## config.mk

```make
export PLATFORM = asap7
export DESIGN_NAME = rptr_empty_ctrl_flat
export DESIGN_NICKNAME = d
export VERILOG_FILES = /design/src/rtl/fifo_pkg.sv /design/src/rtl/rptr_empty_ctrl_if.sv /design/src/rtl/fifo_gray2bin.sv /design/src/rtl/rptr_empty_ctrl.sv /design/src/flat_wrapper.sv
export SDC_FILE = /design/constraint.sdc
export NUM_CORES = 1
export LEC_CHECK = 0
export BUFFER_PORTS_ARGS = -buffer_cell BUFx4_ASAP7_75t_R
export CAP_MARGIN = 25
export CORE_UTILIZATION = 51
export CORNER = TC
export DETAILED_ROUTE_END_ITERATION = 12
export GPL_ROUTABILITY_DRIVEN = 1
export GPL_TIMING_DRIVEN = 0
export MAX_ROUTING_LAYER = M5
export PLACE_DENSITY = 0.86
export SLEW_MARGIN = 0
export SYNTH_ARGS = -nofsm -noshare
export SYNTH_HDL_FRONTEND = slang
export SYNTH_HIERARCHICAL = 1
export SYNTH_MINIMUM_KEEP_SIZE = 0
export SYNTH_SLANG_ARGS = --single-unit
```

## constraint.sdc

```tcl
# times in ps, capacitances in fF
create_clock -name r_clk -period 471 [get_ports r_clk]
set_input_delay 23.55 -clock r_clk [delete_from_list [all_inputs] [get_ports r_clk]]
set_output_delay 23.55 -clock r_clk [all_outputs]
set_load 0.5 [all_outputs]
```

## src/rtl/fifo_pkg.sv

```systemverilog
// Shared async-FIFO definitions: pointer width, pointer type and binary-to-Gray helper.
// Used by both the read-side and write-side pointer controllers.
package fifo_pkg;

  localparam int ADDR_WIDTH = 9;

  typedef logic [ADDR_WIDTH:0] ptr_t;

  function automatic ptr_t bin2gray(input ptr_t bin);
    return bin ^ (bin >> 1);
  endfunction

endpackage

```

## src/rtl/rptr_empty_ctrl_if.sv

```systemverilog
// Read-side handshake/status bundle of the async FIFO.
// The master drives the read request and the synchronized write pointer; the slave reports the status.
interface rptr_empty_ctrl_if;
  import fifo_pkg::*;

  logic                  r_en;
  ptr_t                  wptr_gray_sync;
  ptr_t                  rptr;
  ptr_t                  rptr_gray;
  logic [ADDR_WIDTH-1:0] raddr;
  logic                  f_empty;
  logic                  f_aempty;
  ptr_t                  rd_count;
  logic                  r_valid;
  logic                  underflow;

  modport master (
    output r_en, wptr_gray_sync,
    input  rptr, rptr_gray, raddr, f_empty, f_aempty, rd_count, r_valid, underflow
  );

  modport slave (
    input  r_en, wptr_gray_sync,
    output rptr, rptr_gray, raddr, f_empty, f_aempty, rd_count, r_valid, underflow
  );

endinterface

```

## src/rtl/fifo_gray2bin.sv

```systemverilog
// Combinational Gray-to-binary converter: each binary bit is the XOR of all Gray bits at or above it.
module fifo_gray2bin #(
  parameter int W = 10
) (
  input  logic [W-1:0] gray,
  output logic [W-1:0] bin
);

  for (genvar i = 0; i < W; i++) begin : g_bit
    assign bin[i] = ^gray[W-1:i];
  end

endmodule

```

## src/rtl/rptr_empty_ctrl.sv

```systemverilog
// Read-domain pointer and empty/almost-empty/occupancy controller of the async FIFO.
// Optional feature macro: RPTR_UNDERFLOW_CHK_EN builds the sticky underflow flag and its assertion.
module rptr_empty_ctrl
  import fifo_pkg::*;
#(
  parameter int AE_THRESH = 4
) (
  input  logic              r_clk,
  input  logic              rrst_n,
  rptr_empty_ctrl_if.slave  bus
);

  ptr_t rptr_q;
  ptr_t rgray_q;
  ptr_t count_q;
  logic empty_q;
  logic aempty_q;
  logic valid_q;

  ptr_t wbin;
  ptr_t rptr_next;
  ptr_t rgray_next;
  ptr_t cnt_next;
  logic rd_acc;

  fifo_gray2bin #(
    .W (ADDR_WIDTH + 1)
  ) u_wptr_g2b (
    .gray (bus.wptr_gray_sync),
    .bin  (wbin)
  );

  // Status is computed from the next pointer so that a read and a synced write in the
  // same cycle are both reflected one cycle later.
  assign rd_acc     = bus.r_en && !empty_q;
  assign rptr_next  = rptr_q + {{ADDR_WIDTH{1'b0}}, rd_acc};
  assign rgray_next = bin2gray(rptr_next);
  assign cnt_next   = wbin - rptr_next;

  always_ff @(posedge r_clk or negedge rrst_n) begin
    if (!rrst_n) begin
      rptr_q   <= '0;
      rgray_q  <= '0;
      count_q  <= '0;
      empty_q  <= 1'b1;
      aempty_q <= 1'b1;
      valid_q  <= 1'b0;
    end else begin
      rptr_q   <= rptr_next;
      rgray_q  <= rgray_next;
      count_q  <= cnt_next;
      empty_q  <= (rgray_next == bus.wptr_gray_sync);
      aempty_q <= (cnt_next <= ptr_t'(AE_THRESH));
      valid_q  <= rd_acc;
    end
  end

  assign bus.rptr      = rptr_q;
  assign bus.rptr_gray = rgray_q;
  assign bus.raddr     = rptr_q[ADDR_WIDTH-1:0];
  assign bus.f_empty   = empty_q;
  assign bus.f_aempty  = aempty_q;
  assign bus.rd_count  = count_q;
  assign bus.r_valid   = valid_q;

`ifdef RPTR_UNDERFLOW_CHK_EN
  logic underflow_q;

  // Sticky until reset so software can see that a read was ever attempted while empty.
  always_ff @(posedge r_clk or negedge rrst_n) begin
    if (!rrst_n) begin
      underflow_q <= 1'b0;
    end else if (bus.r_en && empty_q) begin
      underflow_q <= 1'b1;
    end
  end

  assign bus.underflow = underflow_q;

  a_no_underflow : assert property (@(posedge r_clk) disable iff (!rrst_n) !(bus.r_en && empty_q))
    else $warning("rptr_empty_ctrl: read requested while FIFO empty");
`else
  assign bus.underflow = 1'b0;
`endif

endmodule

```

## src/flat_wrapper.sv

```systemverilog
// flat-port wrapper written by rule: the top's interface ports become plain ports
module rptr_empty_ctrl_flat import fifo_pkg::*;
#(
  parameter int AE_THRESH = 4
)
  (r_clk, rrst_n, bus_r_en, bus_wptr_gray_sync, bus_rptr, bus_rptr_gray, bus_raddr, bus_f_empty, bus_f_aempty, bus_rd_count, bus_r_valid, bus_underflow);
  rptr_empty_ctrl_if bus_i ();
  input  logic r_clk;
  input  logic rrst_n;
  input wire logic [$bits(bus_i.r_en)-1:0] bus_r_en;
  input wire logic [$bits(bus_i.wptr_gray_sync)-1:0] bus_wptr_gray_sync;
  output wire logic [$bits(bus_i.rptr)-1:0] bus_rptr;
  output wire logic [$bits(bus_i.rptr_gray)-1:0] bus_rptr_gray;
  output wire logic [$bits(bus_i.raddr)-1:0] bus_raddr;
  output wire logic [$bits(bus_i.f_empty)-1:0] bus_f_empty;
  output wire logic [$bits(bus_i.f_aempty)-1:0] bus_f_aempty;
  output wire logic [$bits(bus_i.rd_count)-1:0] bus_rd_count;
  output wire logic [$bits(bus_i.r_valid)-1:0] bus_r_valid;
  output wire logic [$bits(bus_i.underflow)-1:0] bus_underflow;
  assign bus_i.r_en = bus_r_en;
  assign bus_i.wptr_gray_sync = bus_wptr_gray_sync;
  assign bus_rptr = bus_i.rptr;
  assign bus_rptr_gray = bus_i.rptr_gray;
  assign bus_raddr = bus_i.raddr;
  assign bus_f_empty = bus_i.f_empty;
  assign bus_f_aempty = bus_i.f_aempty;
  assign bus_rd_count = bus_i.rd_count;
  assign bus_r_valid = bus_i.r_valid;
  assign bus_underflow = bus_i.underflow;
  rptr_empty_ctrl #(.AE_THRESH(AE_THRESH)) u_core (.r_clk(r_clk), .rrst_n(rrst_n), .bus(bus_i));
endmodule
```

## asap7_excerpts/config.mk

```make
# Some lines of asap7/config.mk
# A value set with ?= is a default, which the design's own settings replace.
export DONT_USE_CELLS          = *x1p*_ASAP7* *xp*_ASAP7*
export DONT_USE_CELLS          += SDF* ICG*
export IO_PLACER_H             ?= M4
export IO_PLACER_V             ?= M5
export MIN_ROUTING_LAYER       ?= M2
export MIN_CLK_ROUTING_LAYER   ?= M4
export MAX_ROUTING_LAYER       ?= M7
```

## asap7_excerpts/tech.lef

```lef
# Some lines of asap7/lef/asap7_tech_1x_201209.lef
LAYER M1
  TYPE ROUTING ;
  DIRECTION VERTICAL ;
  PITCH 0.036 ;
  WIDTH 0.018 ;
END M1
LAYER M2
  TYPE ROUTING ;
  DIRECTION HORIZONTAL ;
  WIDTH 0.018 ;
  PITCH 0.045 0.036 ;
END M2
LAYER M3
  TYPE ROUTING ;
  DIRECTION VERTICAL ;
  PITCH 0.036 ;
  WIDTH 0.018 ;
END M3
LAYER M4
  TYPE ROUTING ;
  DIRECTION HORIZONTAL ;
  PITCH 0.048 ;
  WIDTH 0.024 ;
END M4
LAYER M5
  TYPE ROUTING ;
  DIRECTION VERTICAL ;
  PITCH 0.048 ;
  WIDTH 0.024 ;
END M5
LAYER M6
  TYPE ROUTING ;
  DIRECTION HORIZONTAL ;
  PITCH 0.064 ;
  WIDTH 0.032 ;
END M6
LAYER M7
  TYPE ROUTING ;
  DIRECTION VERTICAL ;
  PITCH 0.064 ;
  WIDTH 0.032 ;
  TYPE ROUTING ;
  DIRECTION VERTICAL ;
END M7
# Some lines of asap7/lef/asap7sc7p5t_28_R_1x_220121a.lef
SITE asap7sc7p5t
  CLASS CORE ;
  SIZE 0.054 BY 0.270 ;
END asap7sc7p5t
```

## asap7_excerpts/setRC.tcl

```tcl
# Some lines of asap7/setRC.tcl
# kohm/um and fF/um, for estimates until the routed wires are extracted.
set_layer_rc -layer M2 -resistance 4.62311E-02 -capacitance 1.84542E-01
set_layer_rc -layer M3 -resistance 3.63251E-02 -capacitance 1.53955E-01
set_layer_rc -layer M4 -resistance 2.03083E-02 -capacitance 1.89434E-01
set_layer_rc -layer M5 -resistance 1.93005E-02 -capacitance 1.71593E-01
set_layer_rc -layer M6 -resistance 1.18619E-02 -capacitance 1.76146E-01
set_layer_rc -layer M7 -resistance 1.25311E-02 -capacitance 1.47030E-01
set_wire_rc -signal -resistance 3.23151E-02 -capacitance 1.73323E-01
set_wire_rc -clock -resistance 5.13971E-02 -capacitance 1.44549E-01
```

## asap7_excerpts/cells.lib

```liberty
/* Parts of the Liberty data used for synthesis and timing (excerpt, values as in the source). It
   holds, for a selection of cell families, the type with the most instances after synthesis of the
   first run. It also covers part of the worst setup path after layout of the first run. Delay
   tables are given for some arcs of that path, cut to the rows and columns near its slews and
   loads. Where several tables fit an arc's edges, the slowest sets its delay; tables that set no
   delay on this path are left out. All files have the units and conditions of the first. Other
   cells, attributes and tables are omitted. */
/* asap7/lib/NLDM/asap7sc7p5t_AO_RVT_TT_nldm_211120.lib.gz */
library (asap7sc7p5t_AO_RVT_TT_nldm_211120) {
  delay_model : table_lookup;
  capacitive_load_unit (1,ff);
  leakage_power_unit : "1pW";
  time_unit : "1ps";
  voltage_unit : "1V";
  nom_temperature : 25;
  nom_voltage : 0.7;
  operating_conditions (PVT_0P7V_25C) {
    process : 1;
    temperature : 25;
    voltage : 0.7;
  }
  lu_table_template (delay_template_7x7_x1) {
    variable_1 : input_net_transition;
    variable_2 : total_output_net_capacitance;
  }
  cell (AO221x1_ASAP7_75t_R) {
    area : 0.1458;
    pin (Y) {
      direction : output;
      function : "(A1 * A2) + (B1 * B2) + (C)";
      max_capacitance : 46.08;
      timing () {
        related_pin : "A1";
        timing_sense : positive_unate;
        timing_type : combinational;
        when : "(A2 * B1 * !B2 * !C)";
        cell_fall (delay_template_7x7_x1) {
          index_1 ("20, 40, 80");
          index_2 ("0.72, 1.44");
          values ( \
            "32.0671, 35.6536", \
            "35.7543, 39.3715", \
            "41.1159, 44.8649" \
          );
        }
      }
    }
    pin (A1) {
      direction : input;
      capacitance : 0.47191;
    }
    pin (A2) {
      direction : input;
      capacitance : 0.437606;
    }
    pin (B1) {
      direction : input;
      capacitance : 0.517836;
    }
    pin (B2) {
      direction : input;
      capacitance : 0.484954;
    }
    pin (C) {
      direction : input;
      capacitance : 0.481658;
    }
  }
}
/* asap7/lib/NLDM/asap7sc7p5t_INVBUF_RVT_TT_nldm_220122.lib.gz */
library (asap7sc7p5t_INVBUF_RVT_TT_nldm_211120) {
  lu_table_template (delay_template_7x7_x1) {
    variable_1 : input_net_transition;
    variable_2 : total_output_net_capacitance;
  }
  cell (BUFx2_ASAP7_75t_R) {
    area : 0.0729;
    leakage_power () {
      value : 136.426;
    }
    pin (Y) {
      direction : output;
      function : "A";
      max_capacitance : 92.16;
    }
    pin (A) {
      direction : input;
      capacitance : 0.534279;
    }
  }
  cell (INVx1_ASAP7_75t_R) {
    area : 0.04374;
    leakage_power () {
      value : 51.1588;
    }
    pin (Y) {
      direction : output;
      function : "!A";
      max_capacitance : 46.08;
    }
    pin (A) {
      direction : input;
      capacitance : 0.619928;
    }
  }
  cell (INVx2_ASAP7_75t_R) {
    area : 0.05832;
    pin (Y) {
      direction : output;
      function : "!A";
      max_capacitance : 92.16;
      timing () {
        related_pin : "A";
        timing_sense : negative_unate;
        timing_type : combinational;
        cell_fall (delay_template_7x7_x1) {
          index_1 ("20, 40, 80");
          index_2 ("1.44, 2.88");
          values ( \
            "9.59509, 12.9774", \
            "12.5998, 17.2747", \
            "16.4394, 22.9061" \
          );
        }
      }
    }
    pin (A) {
      direction : input;
      capacitance : 1.19281;
    }
  }
}
/* asap7/lib/NLDM/asap7sc7p5t_OA_RVT_TT_nldm_211120.lib.gz */
library (asap7sc7p5t_OA_RVT_TT_nldm_211120) {
  lu_table_template (delay_template_7x7_x1) {
    variable_1 : input_net_transition;
    variable_2 : total_output_net_capacitance;
  }
  cell (OA211x2_ASAP7_75t_R) {
    area : 0.11664;
    pin (Y) {
      direction : output;
      function : "(A1 * B * C) + (A2 * B * C)";
      max_capacitance : 92.16;
      timing () {
        related_pin : "C";
        timing_sense : positive_unate;
        timing_type : combinational;
        when : "(A1 * A2 * B)";
        cell_fall (delay_template_7x7_x1) {
          index_1 ("10, 20");
          index_2 ("1.44, 2.88, 5.76");
          values ( \
            "38.6479, 42.7264, 49.1665", \
            "42.104, 46.1781, 52.5883" \
          );
        }
      }
    }
    pin (A1) {
      direction : input;
      capacitance : 0.488092;
    }
    pin (A2) {
      direction : input;
      capacitance : 0.516908;
    }
    pin (B) {
      direction : input;
      capacitance : 0.393812;
    }
    pin (C) {
      direction : input;
      capacitance : 0.404454;
    }
  }
}
/* asap7/lib/NLDM/asap7sc7p5t_SEQ_RVT_TT_nldm_220123.lib */
library (asap7sc7p5t_SEQ_RVT_TT_nldm_220123) {
  lu_table_template (delay_template_7x7) {
    variable_1 : input_net_transition;
    variable_2 : total_output_net_capacitance;
  }
  cell (DFFASRHQNx1_ASAP7_75t_R) {
    area : 0.37908;
    leakage_power () {
      value : 288.555;
    }
    pin (QN) {
      direction : output;
      function : "IQN";
      max_capacitance : 46.08;
      timing () {
        related_pin : "CLK";
        timing_sense : non_unate;
        timing_type : rising_edge;
        cell_rise (delay_template_7x7) {
          index_1 ("20, 40");
          index_2 ("0.72, 1.44");
          values ( \
            "56.3661, 61.5683", \
            "61.9452, 67.1315" \
          );
        }
      }
    }
    pin (CLK) {
      direction : input;
      capacitance : 0.462899;
    }
    pin (D) {
      direction : input;
      capacitance : 0.561679;
    }
    pin (RESETN) {
      direction : input;
      capacitance : 0.73979;
    }
    pin (SETN) {
      direction : input;
      capacitance : 1.07945;
    }
    ff (IQN,IQNN) {
      clear : "!SETN";
      clocked_on : "CLK";
      next_state : "!D";
      preset : "!RESETN";
    }
  }
}
/* asap7/lib/NLDM/asap7sc7p5t_SIMPLE_RVT_TT_nldm_211120.lib.gz */
library (asap7sc7p5t_SIMPLE_RVT_TT_nldm_211120) {
  lu_table_template (delay_template_7x7_x1) {
    variable_1 : input_net_transition;
    variable_2 : total_output_net_capacitance;
  }
  cell (AND2x4_ASAP7_75t_R) {
    area : 0.1458;
    pin (Y) {
      direction : output;
      function : "(A * B)";
      max_capacitance : 184.32;
      timing () {
        related_pin : "B";
        timing_sense : positive_unate;
        timing_type : combinational;
        cell_fall (delay_template_7x7_x1) {
          index_1 ("20, 40");
          index_2 ("2.88, 5.76, 11.52");
          values ( \
            "23.5853, 26.6441, 31.7598", \
            "29.9107, 33.0329, 38.357" \
          );
        }
      }
    }
    pin (A) {
      direction : input;
      capacitance : 1.02282;
    }
    pin (B) {
      direction : input;
      capacitance : 0.986417;
    }
  }
  cell (FAx1_ASAP7_75t_R) {
    area : 0.20412;
    pin (CON) {
      direction : output;
      function : "(!A * !B) + (!A * !CI) + (!B * !CI)";
      max_capacitance : 46.08;
      timing () {
        related_pin : "B";
        timing_sense : negative_unate;
        timing_type : combinational;
        when : "(!A * CI)";
        cell_rise (delay_template_7x7_x1) {
          index_1 ("10, 20");
          index_2 ("1.44, 2.88");
          values ( \
            "27.8644, 39.2851", \
            "31.0582, 42.4856" \
          );
        }
      }
    }
    pin (SN) {
      direction : output;
      function : "(A * B * !CI) + (A * !B * CI) + (!A * B * CI) + (!A * !B * !CI)";
      max_capacitance : 46.08;
    }
    pin (A) {
      direction : input;
      capacitance : 1.82696;
    }
    pin (B) {
      direction : input;
      capacitance : 1.99671;
    }
    pin (CI) {
      direction : input;
      capacitance : 1.49446;
    }
  }
  cell (XNOR2x2_ASAP7_75t_R) {
    area : 0.16038;
    leakage_power () {
      value : 236.537;
    }
    pin (Y) {
      direction : output;
      function : "(A * B) + (!A * !B)";
      max_capacitance : 92.16;
    }
    pin (A) {
      direction : input;
      capacitance : 0.972655;
    }
    pin (B) {
      direction : input;
      capacitance : 0.940348;
    }
  }
}
```

Cells and area after synthesis of the first run, for the excerpt's cell types
{ "synth_cells_by_type": {"columns": ["cell_type", "n", "area_um2"], "rows": [
  ["XNOR2x2", 47, 7.538],
  ["INVx1", 45, 1.968],
  ["DFFASRHQNx1", 32, 12.131],
  ["BUFx2", 14, 1.021],
  ["INVx2", 3, 0.175],
  ["AO221x1", 2, 0.292],
  ["FAx1", 1, 0.204],
  ["OA211x2", 1, 0.117],
  ["types not in the excerpt (33)", 100, 11.533],
  ["all cells", 245, 34.977]
]} }

Slew, load and delay along the final worst setup path of the first run
Extracted parasitics: loads include the wires, and delays are computed at the effective capacitance, not at the whole load.
{ "layout_launch": {"kind": "register to register", "launch_clock_arrival_ps": 51.3} }
{ "layout_arcs": {"columns": ["cell_type", "arc", "edges", "wire_delay_in_ps", "in_slew_ps", "fanout", "output_load_fF", "arc_delay_ps", "out_arrival_ps"], "rows": [
  ["DFFASRHQNx1", "CLK to QN", "rise to rise", 0.0, 32.5, 1, 1.27, 63.8, 115.1],
  ["BUFx6f", "A to Y", "rise to rise", 0.1, 24.4, 8, 7.03, 23.9, 139.1],
  ["NOR2x1", "B to Y", "rise to fall", 0.8, 15.4, 5, 3.71, 20.9, 160.8],
  ["AND2x4", "B to Y", "fall to fall", 0.2, 33.9, 2, 2.77, 27.8, 188.7],
  ["NOR2x2", "A to Y", "fall to rise", 0.2, 10.1, 4, 3.94, 15.7, 204.6],
  ["INVx2", "A to Y", "rise to fall", 0.9, 23.7, 1, 2.19, 11.9, 217.4],
  ["FAx1", "B to CON", "fall to rise", 0.2, 13.3, 2, 1.61, 30.2, 247.8],
  ["INVx1", "A to Y", "rise to fall", 0.1, 49.2, 3, 2.07, 22.3, 270.3],
  ["AO221x1", "A1 to Y", "fall to fall", 0.1, 25.8, 1, 0.55, 32.3, 302.7],
  ["OA211x2", "C to Y", "fall to fall", 0.1, 11.1, 1, 0.71, 36.9, 339.7],
  ["AO22x2", "B2 to Y", "fall to fall", 0.1, 12.9, 2, 2.18, 29.2, 368.9],
  ["MAJx2", "C to Y", "fall to fall", 0.5, 14.9, 2, 2.07, 31.6, 401.0],
  ["AO21x1", "A2 to Y", "fall to fall", 0.2, 15.0, 1, 1.57, 25.3, 426.5],
  ["XNOR2x1", "B to Y", "fall to fall", 0.1, 15.6, 2, 2.06, 25.4, 452.0],
  ["NOR3x1", "A to Y", "fall to rise", 0.2, 19.8, 1, 1.11, 14.7, 466.9],
  ["AND4x2", "D to Y", "rise to rise", 0.2, 19.4, 1, 0.82, 36.2, 503.3]
]} }
{ "layout_path_end": {"arrival_ps": 503.4, "t_required_ps": 505.0, "slack_ps": 1.6} }

==> run summary, run 1 <==
Min Hold Slack = 11.9 ps
critical path type = register to register
count leader, synth = XNOR2x2
Final setup viols = 0
fraction of registers with async set/reset = 1.00
r2r endpoint = u_core/bus.f_aempty
max incr delay on CP = 64 ps
cells along the critical path = BUFx6f > NOR2x1 > AND2x4 > NOR2x2 > INVx2 > FAx1 > INVx1 > AO221x1 > OA211x2 > AO22x2 > MAJx2 > AO21x1 > XNOR2x1 > NOR3x1 > AND4x2
Relative slew margins = 0.591
ranking of synthesized cells by area = DFFASRHQNx1 35%, XNOR2x2 22%, INVx1 5.6%, BUFx2 2.9%, XNOR2x1 2.5%
Synth top area share = 0.347
fin crit period = 469 ps
crit path launch type = register
Reg-to-Reg Start = u_core/bus.rptr[0]
Critical Path End = u_core/bus.f_aempty
Hold Startpoint = bus_r_en
Fin Clk Skew = 5.18 ps
final wirelength = 627 µm
Worst Hold Class = input pin to register
Flop pwr share = 0.197
status = finished, final reports clean
Initial Util = 0.526
CTS buffer count = 5
H-tree levels = 2
via/cell ratio = 5.81
combinational share of power = 0.742
M3 wire len = 321 µm
clock buffer depth = 2
core area = 66.5 µm²
wl on M2 = 220 µm
antenna cells = 0
Area Overhead vs Synth = 31.6%
Critical Path Source = u_core/bus.rptr[0]
largest family of logic cells by synthesized area = XOR/XNOR gates
DRT Pass-1 Iters = 2
Hold Violations, Final = 0
VDD IR max = 4.43 mV
fraction of layout cells with a size suffix above 1 = 0.537
top_reg_cell synth = DFFASRHQNx1
Routed Antenna Nets = 0
CTS tree = built
Reg2Reg Setup Slack = 2 ps
GRT Util Overall = 0.0949
max_cap viols = 0
Placed Cells = 390
Unique masters post-synth = 41
fin nets = 369
pin count of the biggest net entering global routing = 31
Compound-Gate Fraction of Synth Area = 0.122
slowest CP cell = DFFASRHQNx1
Starting DRT DRC Count = 32
post-DR wirelength/cell = 1.51 µm
mean post-synth cell area = 0.143 µm²
Die X = 10.3 µm
Post-route DRC = 0
DIE HEIGHT = 10.3 µm
Slew @ Worst Pin = 131 ps
Root Buffer = BUFx2
final instance area = 46.0 µm²
Clock Power Share = 0.061
required time of the critical path = 505 ps
Cell Rows = 30
worst skew pair latency = 51 ps
RSZ-0062 raised after global routing = true
Cell Pwr Density = 17800 mW/mm²
reg2reg path depth = 15
switching share of power = 0.356
post-synthesis register bit count = 32
Detail Placement HPWL = 482 µm
Synth area leader = DFFASRHQNx1
LEAKAGE = 0.0334 µW
post-synthesis sequential area ratio = 0.347
final std cells w/o fill = 416
clock transition at the registers of the reported paths = 32 ps
via count = 2417
Post-synth top cells = 47 x XNOR2x2, 45 x INVx1, 32 x DFFASRHQNx1
xor-xnor portion of the synthesized cell area = 0.273
cells after synthesis = 245
Simple-Gate Fraction of Synth Area = 0.140
Cell Area, Placed = 43.6 µm²
max-slew violation count = 0
CTS Sinks = 32
global-route wire length before repair = 1.02 mm
Placer Congestion = 0.561
critical path fanouts, max = 8
M4 WL = 54 µm
vias in the first global route = 2249
Cell Area, Synth = 35.0 µm²
Ys Warns = 34
grt total ovfl = 0
Port Buf Inserts = 54
Psw = 291 µW
FMAX = 2130 MHz
Tcrit/Tclk final = 0.997
Fillers = 310
adder-cell share of the synthesized area = 0.0133
Die ar. = 106 µm²
WP data arrival = 503 ps
# IOs = 56
CP endpoint kind = register
Power Internal = 528 µW
-- cell families after synthesis --
| kind of cell | count (synthesis) |
|---|---|
| AO/OA/AOI/OAI | 33 |
| XOR/XNOR | 59 |
| adder cells (fa/ha/maj) | 3 |
| buffers and inverters | 65 |
| flip-flops | 32 |
| other | 2 |
| AND/OR/NAND/NOR | 51 |
-- worst min path at each step --
stage                               end  slack, ps  cells past startpoint
finish               u_core/bus.r_valid         12                      3
floorplan           u_core/bus.f_aempty         -3                      0
global placement     u_core/bus.rptr[0]         41                      1
global route         u_core/bus.r_valid         10                      3
detailed placement   u_core/bus.rptr[0]         41                      1
CTS                  u_core/bus.r_valid          8                      3
-- layout by cell type (no fill, tap or decap), drive strengths merged, types with 2 or more instances in the layout --
master     count
OR4            3
OR2            9
AND3           5
XNOR2         52
OA21           6
NOR2           6
DFFASRHQN     32
INV           49
AO221          5
OAI21          2
AND2           8
AO21           8
AO211          2
BUF           96
NAND2          3
AND4           6
OR5            2
AO22           2
AND5           3
OR3            5
TIEHI         32
XOR2           7
AOI21          3
MAJ            2
-- what timing repair did --
item | 4_1_cts | 5_1_grt
endpoints found under the hold margin | 32 | 0
resized for setup | 4 | 1
hold buffers | 4 | 0
endpoints found under the setup margin | 1 | 1
pin swaps | 5 | 6
setup buffers | 8 | 6
-- state kept, by name, summed over array words and instances, names as in the netlist --
signal	count
u_core/bus.f_aempty	1
u_core/bus.f_empty	1
u_core/bus.r_valid	1
u_core/bus.rd_count	10
u_core/bus.rptr	9
u_core/bus.rptr_gray	10
-- power by group through the flow --
| stage | combinational [µW] | clock [µW] | sequential, µW |
|---|---|---|---|
| floorplan | 450 | 0 | 164 |
| global placement | 568 | 0 | 165 |
| detailed placement | 575 | 0 | 166 |
| CTS | 592 | 50.6 | 162 |
| global route | 632 | 53.3 | 164 |
| finish | 608 | 50.3 | 161 |
-- worst max-delay path: cells and delay by family, from the launching register on --
| family | cells | cell delay [ps] |
|---|---|---|
| buf+inv | 3 | 58 |
| flops | 1 | 64 |
| compound gates | 4 | 124 |
| fa+ha+maj | 2 | 62 |
| simple gates | 5 | 115 |
| xor+xnor | 1 | 25 |
-- stage by stage --
stage          setup slack [ps]  power (µW)  utilization  TNS, ps
5_1_grt                   -9.19         849        0.692    -9.19
4_1_cts                   0.478         805        0.684        0
2_1_floorplan             -19.5         613            -    -19.5
3_3_place_gp              -70.3         733        0.656     -120
6_report                   1.63         820        0.692        0
3_5_place_dp              -75.4         741        0.656     -136
-- final cells by class --
type | instances | area, µm² | area share
Multi-Input combinational cell | 146 | 19.3 | 0.420
Tap cell | 60 | 1.75 | 0.0380
Inverter | 48 | 2.17 | 0.0472
Clock buffer | 7 | 0.642 | 0.0139
Buffer | 17 | 1.46 | 0.0317
Tie cell | 33 | 1.44 | 0.0314
Timing Repair Buffer | 72 | 7.03 | 0.153
Clock inverter | 1 | 0.0729 | 0.00158
Sequential cell | 32 | 12.1 | 0.264
-- routing by layer --
layer  up-vias  share of wire  GRT usage
M3         157           0.51      0.152
M6           0              0          -
M5           0          0.049     0.0300
M4          40          0.086     0.0150
M7           -              0          -
M1         939              -          -
M2        1281           0.35      0.158
Power figures use the tool's default switching activity.
==> run 2, diff against run 1 <==
- PLACE_DENSITY: 0.86 -> 0.89
==> run summary, run 2 (synthesized netlist as in run 1, its figures left out) <==
status = finished, final reports clean (unchanged)
fin nets = 363 (was 369)
fraction of layout cells with a size suffix above 1 = 0.530 (was 0.537)
Slew @ Worst Pin = 129 ps (was 131 ps)
Root Buffer = BUFx2 (unchanged)
Port Buf Inserts = 54 (unchanged)
VDD IR max = 4.17 mV (was 4.43 mV)
CTS buffer count = 5 (unchanged)
vias in the first global route = 2233 (was 2249)
Initial Util = 0.526 (unchanged)
fin crit period = 468 ps (was 469 ps)
Pwr Total = 813 µW (was 820 µW)
max_cap viols = 0 (unchanged)
pin count of the biggest net entering global routing = 31 (unchanged)
H-tree levels = 2 (unchanged)
Worst Hold Class = input pin to async pin (was input pin to register)
Tcrit/Tclk final = 0.995 (was 0.997)
Hold Violations, Final = 0 (unchanged)
clock buffer depth = 2 (unchanged)
Cell Area, Placed = 43.6 µm² (unchanged)
core area = 66.5 µm² (unchanged)
via/cell ratio = 5.84 (was 5.81)
most frequent cells in the layout = 54 x BUFx4, 47 x XNOR2x2, 43 x INVx1 (unchanged)
RSZ-0062 raised after global routing = true (unchanged)
Die ar. = 106 µm² (unchanged)
Fin Clk Skew = 5.08 ps (was 5.18 ps)
FMAX = 2130 MHz (about the same)
DIE HEIGHT = 10.3 µm (unchanged)
commonest non-fill, non-tap cell in the layout = BUFx4 (unchanged)
clock transition at the registers of the reported paths = 29 ps (was 32 ps)
max-slew violation count = 0 (unchanged)
LEAKAGE = 0.0329 µW (was 0.0334 µW)
GRT Util Overall = 0.0982 (was 0.0949)
Detail Placement HPWL = 484 µm (was 482 µm)
grt M2 use = 0.162 (was 0.158)
cells along the critical path = NAND2x1 > BUFx6f > OA21x2 > NOR2x2 > INVx2 > FAx1 > INVx1 > AO221x1 > OA211x2 > AO22x2 > MAJx2 > AO21x1 > XNOR2x1 > NOR3x1 > AND4x2 (was BUFx6f > NOR2x1 > AND2x4 > NOR2x2 > INVx2 > FAx1 > INVx1 > AO221x1 > OA211x2 > AO22x2 > MAJx2 > AO21x1 > XNOR2x1 > NOR3x1 > AND4x2)
CP endpoint kind = register (unchanged)
Relative slew margins = 0.596 (was 0.591)
Placed Cells = 390 (unchanged)
Final setup viols = 0 (unchanged)
Worst Path Buf+Inv = 3 (unchanged)
# IOs = 56 (unchanged)
final instance area = 45.6 µm² (was 46.0 µm²)
global-route wire length before repair = 1.04 mm (was 1.02 mm)
GR peak layer = M2 (unchanged)
crit path launch type = register (unchanged)
CTS tree = built (unchanged)
via count = 2388 (was 2417)
worst skew pair latency = 50 ps (was 51 ps)
Top delay family on crit path = compound AO/OA/AOI/OAI gates (unchanged)
final wirelength = 625 µm (was 627 µm)
grt total ovfl = 0 (unchanged)
post-DR wirelength/cell = 1.53 µm (was 1.51 µm)
Cell Pwr Density = 17800 mW/mm² (about the same)
WP data arrival = 501 ps (was 503 ps)
utilization after layout = 0.685 (was 0.692)
Cell Rows = 30 (unchanged)
max incr delay on CP = 66 ps (was 64 ps)
Reg2Reg Setup Slack = 3 ps (was 2 ps)
antenna cells = 0 (unchanged)
CTS Sinks = 32 (unchanged)
Area Overhead vs Synth = 30.3% (was 31.6%)
critical path fanouts, max = 10 (was 8)
M3 track demand over resource = 0.157 (was 0.152)
Routed Antenna Nets = 0 (unchanged)
Starting DRT DRC Count = 67 (was 32)
final std cells w/o fill = 409 (was 416)
GR Util M4 = 0.0187 (was 0.0150)
Min Hold Slack = 13.3 ps (was 11.9 ps)
Die X = 10.3 µm (unchanged)
Placer Congestion = 0.569 (was 0.561)
required time of the critical path = 504 ps (was 505 ps)
slowest CP cell = DFFASRHQNx1 (unchanged)
critical path type = register to register (unchanged)
DRT Pass-1 Iters = 2 (unchanged)
Post-route DRC = 0 (unchanged)
-- run 2: metrics by stage --
step	setup WS, ps	setup TNS (ps)
finish	2.50	0
global placement	-69.3	-117
CTS	-3.95	-3.95
detailed placement	-76.8	-143
global route	-9.49	-9.49
floorplan	-19.5	-19.5
-- run 2: final timing paths --
check	from	to	cells after the start
setup / recovery	u_core/bus.f_empty	u_core/bus.f_aempty	15
hold / removal	rrst_n	u_core/bus.f_aempty	4
setup reg to reg	u_core/bus.f_empty	u_core/bus.f_aempty	15
hold reg to reg	u_core/bus.f_empty	u_core/bus.r_valid	2
max in group asynchronous	rrst_n	u_core/bus.rd_count[9]	5
min in group r_clk	bus_r_en	u_core/bus.r_valid	3
-- run 2: worst min-delay path, delay by kind of cell --
kind / cells / cell delay, ps
buffers and inverters: 4 / 69
-- run 2: repair_timing --
item	CTS	global route
resized for setup	6	0
setup buffers	7	1
pin swaps	15	6
endpoints found under the hold margin	32	0
setup endpoints to repair	1	1
hold buffers	4	0
-- run 2: layer usage --
metal,wire [µm],up-vias
M1,-,928
M2,213,1257
M3,323,164
M4,60,39
M5,28,0
M6,0,0
M7,0,-
-- run 2: layout make-up --
class / instances / area [µm²]
flip-flops and latches: 32 / 12.1
multi-input cells: 146 / 19.4
inverters: 48 / 2.17
well taps: 60 / 1.75
clock buffers: 7 / 0.714
fillers: 331 / 20.9
plain buffers: 17 / 1.46
tie cells: 33 / 1.44
repair buffers: 66 / 6.50
-- run 2: report_power, final --
part / total (µW) / internal (µW) / switching [µW]
combinational: 601 / 357 / 244
sequential: 161 / 142 / 19.0
clock: 50.6 / 25.0 / 25.7
